==> config.mk <==
export PLATFORM = asap7
export DESIGN_NAME = hamming_serial_rx
export DESIGN_NICKNAME = d
export VERILOG_FILES = /design/src/rtl/hamming_pkg.sv /design/src/rtl/hamming74_correct.sv /design/src/rtl/hamming_serial_rx.sv
export SDC_FILE = /design/constraint.sdc
export NUM_CORES = 1
export LEC_CHECK = 0
export BUFFER_PORTS_ARGS = -buffer_cell BUFx2_ASAP7_75t_R
export CORE_MARGIN = 1
export CORE_UTILIZATION = 51
export CORNER = TC
export DETAILED_ROUTE_END_ITERATION = 16
export PLACE_DENSITY_LB_ADDON = 0.08
export SYNTH_ARGS = -nofsm -noshare
export SYNTH_HDL_FRONTEND = slang
export SYNTH_HIERARCHICAL = 1
export SYNTH_MINIMUM_KEEP_SIZE = 0
export SYNTH_SLANG_ARGS = --single-unit
==> constraint.sdc <==
# times in ps, capacitances in fF
create_clock -name clk -period 440 [get_ports clk]
set_clock_uncertainty 10 [all_clocks]
set_input_delay 0 -clock clk [delete_from_list [all_inputs] [get_ports clk]]
set_output_delay 0 -clock clk [all_outputs]
set_load 1 [all_outputs]
==> src/rtl/hamming_pkg.sv <==
// rtl/hamming_pkg.sv - Hamming(7,4) codeword layout, receiver state enum and syndrome helper
package hamming_pkg;

  localparam int CODE_W = 7;
  localparam int DATA_W = 4;
  localparam int SYN_W  = 3;

  // Codeword bit indices; 1-based Hamming position is index+1.
  localparam int P1_IDX = 0;
  localparam int P2_IDX = 1;
  localparam int D0_IDX = 2;
  localparam int P4_IDX = 3;
  localparam int D1_IDX = 4;
  localparam int D2_IDX = 5;
  localparam int D3_IDX = 6;

  typedef enum logic {
    ST_IDLE,
    ST_SHIFT
  } rx_state_t;

  function automatic logic [SYN_W-1:0] hamming_syndrome(input logic [CODE_W-1:0] code);
    logic s1, s2, s4;
    s1 = code[P1_IDX] ^ code[D0_IDX] ^ code[D1_IDX] ^ code[D3_IDX];
    s2 = code[P2_IDX] ^ code[D0_IDX] ^ code[D2_IDX] ^ code[D3_IDX];
    s4 = code[P4_IDX] ^ code[D1_IDX] ^ code[D2_IDX] ^ code[D3_IDX];
    return {s4, s2, s1};
  endfunction

endpackage

==> src/rtl/hamming74_correct.sv <==
// rtl/hamming74_correct.sv - combinational Hamming(7,4) single-error corrector
module hamming74_correct
  import hamming_pkg::*;
(
  input  logic [CODE_W-1:0] code,
  output logic [DATA_W-1:0] data,
  output logic [SYN_W-1:0]  syndrome,
  output logic              corrected
);

  logic [CODE_W-1:0] fixed;

  always_comb begin
    syndrome  = hamming_syndrome(code);
    corrected = (syndrome != '0);
    fixed     = code;
    // Syndrome is the 1-based position of the flipped bit.
    if (corrected) fixed[syndrome - 3'd1] = ~code[syndrome - 3'd1];
    data = {fixed[D3_IDX], fixed[D2_IDX], fixed[D1_IDX], fixed[D0_IDX]};
  end

endmodule

==> src/rtl/hamming_serial_rx.sv <==
// rtl/hamming_serial_rx.sv - serial Hamming(7,4) receiver; HAMMING_RX_ERRCNT_EN adds the corrected-word counter
module hamming_serial_rx
  import hamming_pkg::*;
#(
  parameter int MSB_FIRST = 0,
  parameter int CNT_W     = 8
) (
  input  logic             clk,
  input  logic             rst_n,
  input  logic             ser_bit,
  input  logic             ser_valid,
  input  logic             ser_sof,
  output logic [3:0]       dout,
  output logic             dout_valid,
  input  logic             dout_ready,
  output logic             corrected,
  output logic [2:0]       syndrome,
  output logic             overflow,
  input  logic             cnt_clr,
  output logic [CNT_W-1:0] err_count
);

  rx_state_t         state_q, state_d;
  logic [2:0]        count_q, count_d;
  logic [CODE_W-1:0] code_q, code_d;
  logic [2:0]        wire_idx, bit_idx;
  logic              capture, frame_done, load;
  logic [DATA_W-1:0] c_data;
  logic [SYN_W-1:0]  c_syn;
  logic              c_corr;

  always_comb begin
    state_d    = state_q;
    count_d    = count_q;
    code_d     = code_q;
    capture    = 1'b0;
    frame_done = 1'b0;
    wire_idx   = 3'd0;
    case (state_q)
      ST_IDLE: begin
        if (ser_valid && ser_sof) begin
          capture = 1'b1;
          count_d = 3'd1;
          state_d = ST_SHIFT;
        end
      end
      ST_SHIFT: begin
        if (ser_valid) begin
          capture = 1'b1;
          if (ser_sof) begin
            count_d = 3'd1;
          end else begin
            wire_idx = count_q;
            if (count_q == 3'd6) begin
              frame_done = 1'b1;
              count_d    = 3'd0;
              state_d    = ST_IDLE;
            end else begin
              count_d = count_q + 3'd1;
            end
          end
        end
      end
      default: state_d = ST_IDLE;
    endcase
    bit_idx = (MSB_FIRST != 0) ? (3'd6 - wire_idx) : wire_idx;
    if (capture) code_d[bit_idx] = ser_bit;
  end

  always_ff @(posedge clk or negedge rst_n) begin
    if (!rst_n) begin
      state_q <= ST_IDLE;
      count_q <= 3'd0;
      code_q  <= '0;
    end else begin
      state_q <= state_d;
      count_q <= count_d;
      code_q  <= code_d;
    end
  end

  // Correct the word including the bit captured this cycle, so it lands on the same edge.
  hamming74_correct u_correct (
    .code      (code_d),
    .data      (c_data),
    .syndrome  (c_syn),
    .corrected (c_corr)
  );

  assign load = frame_done && (!dout_valid || dout_ready);

  always_ff @(posedge clk or negedge rst_n) begin
    if (!rst_n) begin
      dout       <= 4'd0;
      dout_valid <= 1'b0;
      corrected  <= 1'b0;
      syndrome   <= 3'd0;
      overflow   <= 1'b0;
    end else begin
      if (load) begin
        dout       <= c_data;
        corrected  <= c_corr;
        syndrome   <= c_syn;
        dout_valid <= 1'b1;
      end else if (dout_valid && dout_ready) begin
        dout_valid <= 1'b0;
      end
      if (frame_done && !load) overflow <= 1'b1;
    end
  end

`ifdef HAMMING_RX_ERRCNT_EN
  always_ff @(posedge clk or negedge rst_n) begin
    if (!rst_n) begin
      err_count <= '0;
    end else if (cnt_clr) begin
      err_count <= '0;
    end else if (load && c_corr && (err_count != {CNT_W{1'b1}})) begin
      err_count <= err_count + 1'b1;
    end
  end
`else
  logic unused_cnt_clr;
  assign unused_cnt_clr = cnt_clr;
  assign err_count      = '0;
`endif

endmodule

==> metrics <==
run status completed; setup violators final 0; Max Transition Viols Final 0; reg-to-reg setup timing slack 13 ps; CTS sink count 21; RePlAce Congestion 0.483; via count 1456; Ys Warns 33; first-pass GRT wire length 585 um; RSZ-0062 raised after global routing no; ys flop type DFFASRHQNx1; pin count of the biggest net entering global routing 22; syn_area_per_cell 0.136 um2; final hold violations 0; M2 wire length 132 um; die height 8.41 um; Hold Path Origin dout_ready; Slew @ Worst Pin 93.2 ps; switching share of total power 38.9%; fin nets 215; Comb pwr share 66.1%; period utilization 96.9%; VDD IR max 0.00383 V; Net Sw Power 126 uW; DRT Wirelength 352 um; Max-Cap Viols 0; Synth-to-Final Area Change 21.1%; top-area cell type share of the netlist area 38.0%; IO buf count 15; Worst-Skew Late Latency 48 ps; Worst setup SP type flop; Hold Crit Class primary input to flop; share of layout cells above drive strength 1 38.6%; Die ar. 70.6 um2; sequential share of power 23.3%; register area share after synthesis 38.0%; Post-Syn Area 20.9 um2; post-synth top area cell DFFASRHQNx1; CP max FO 6; number of global-route vias before repair 1346; final core area utilization 64.0%; M4 wire len 31 um; clock transition at the registers of the reported paths 38 ps; commonest non-fill, non-tap cells in the layout BUFx2 (31), DFFASRHQNx1 (21), TIEHIx1 (21); Filler cells 229; detail-routed via count per cell 5.75; launching point of the worst reg2reg path state_q; top-level port count 25; DR WL/cell 1.39 um; Data arrival, critical path 449 ps; TNS Setup 0 ps; final global-route overflow total 0; post-route ant nets 0; slew margin rel. 70.9%; WS Path Type flop to flop; gr usage total 6.51%; Starting Density 52.9%; Clock power frac 10.6%; Cell Int Power 198 uW; DP HPWL 248 um; synthesized flop and latch total 21; Post-synth ARST share 100%; clock root cell BUFx2; n_diodes 0; H-Tree Level Count 1; Detailed Routing Iterations Pass 1 3; crit path from state_q; cell row count 23; Post-Syn Instances 154; most common cell after layout, fill and taps aside BUFx2; crit end category flop; LEAKAGE 18.4 nW; Fmax achieved 2.34 GHz; DR DRC count 0; Synth cell types 37; total CTS buffers 3; Tmin final 427 ps; clock buffer depth 2; initial DRC count 50; core area 39.6 um2; dominant cells by area after synthesis DFFASRHQNx1 (38%), AND3x1 (5.4%), XNOR2x2 (5.4%), AO21x1 (5.0%), INVx1 (4.4%); Worst Path Required 462 ps; PD cells 12800 mW/mm2; DIE WIDTH 8.41 um; M3 routed WL 176 um; CTS tree done
[synthesized netlist by cell type, types with 2 or more instances]
cell type    number
OR2x2             3
XNOR2x2           7
OR5x1             2
NAND2x1           5
OR3x1             5
XOR2x2            4
BUFx6f            4
AO21x1           12
BUFx2             8
AND2x4            2
NOR2x1            5
INVx2             2
AND4x1            3
AO21x2            6
XNOR2x1           2
OAI21x1           4
OA21x2            4
OR4x1             3
AND3x1           13
BUFx3             2
INVx1            21
AO32x1            2
DFFASRHQNx1      21
[cell type report]
cell class / count / area [um2] / area share, %
repair buffers: 37 / 2.89 / 11.4
well taps: 46 / 1.34 / 5.29
flip-flops and latches: 21 / 7.96 / 31.4
clock buffers: 4 / 0.423 / 1.67
multi-input cells: 91 / 10.2 / 40.4
inverters: 25 / 1.22 / 4.83
tie cells: 29 / 1.27 / 5.01
[metrics by stage]
step                      cell area [um2]  power [mW]  cells  setup WS, ps  hold slack (ps)
final                                25.3       0.323    253          13.5             6.21
after global routing                 25.3       0.337    253         0.289             4.47
after CTS                            24.8       0.315    248         0.559             5.19
after detailed placement             23.4       0.279    231          8.82             7.41
after global placement               23.4       0.276    231          12.1             7.05
after floorplan                      22.1       0.259    181          16.4            -31.2
[cells by family after synthesis]
logic type      count (synthesis)  synth area share (%)
other cells                     2                 0.418
buf+inv                        40                  12.7
xor+xnor                       14                  10.9
simple gates                   44                  20.9
compound gates                 33                  17.0
flops                          21                  38.0
[power by group through the flow]
stage	clock (mW)	combinational, mW	sequential (mW)
6_report	0.0342	0.214	0.0754
3_3_place_gp	0	0.199	0.0776
4_1_cts	0.0346	0.204	0.0758
5_1_grt	0.0361	0.225	0.0761
3_5_place_dp	0	0.201	0.0777
2_1_floorplan	0	0.183	0.0762
[sequential cells by signal, indices dropped and copies added, names as in the netlist]
| name | count |
|---|---|
| overflow | 1 |
| count_q | 3 |
| code_q | 7 |
| dout_valid | 1 |
| dout | 4 |
| state_q | 1 |
| syndrome | 3 |
| corrected | 1 |
[final timing paths]
path,to,cells after the start
max,dout[1],11
min,dout_valid,5
max reg2reg,dout[1],11
min in group asynchronous,code_q[0],5
min reg2reg,overflow,1
max in group asynchronous,syndrome[0],5
[layer usage]
metal | GRT usage (%) | vias to the layer above | share of wire (%)
M7 | 0 | - | 0
M6 | 0 | 0 | 0
M5 | 2.46 | 0 | 3.1
M4 | 2.10 | 18 | 8.8
M3 | 13.0 | 93 | 50
M2 | 14.4 | 769 | 38
M1 | - | 576 | -
[worst max-delay path, cell delays in order (launching register included)]
cell and delay, ps:
DFFASRHQNx1 86, INVx2 26, AND4x1 39, AND3x1 27, OA21x2 28, XNOR2x2 45
XOR2x2 46, INVx2 13, OR3x1 32, XNOR2x1 13, AND3x1 25, AO21x2 17
[timing repair]
action | in CTS | in global routing
endpoints found under the setup margin | 0 | 3
resized for setup | 0 | 3
hold buffers | 13 | 0
hold endpoints to repair | 33 | 0
setup buffers | 0 | 5
No activity file was read; power rests on OpenSTA's default activity.
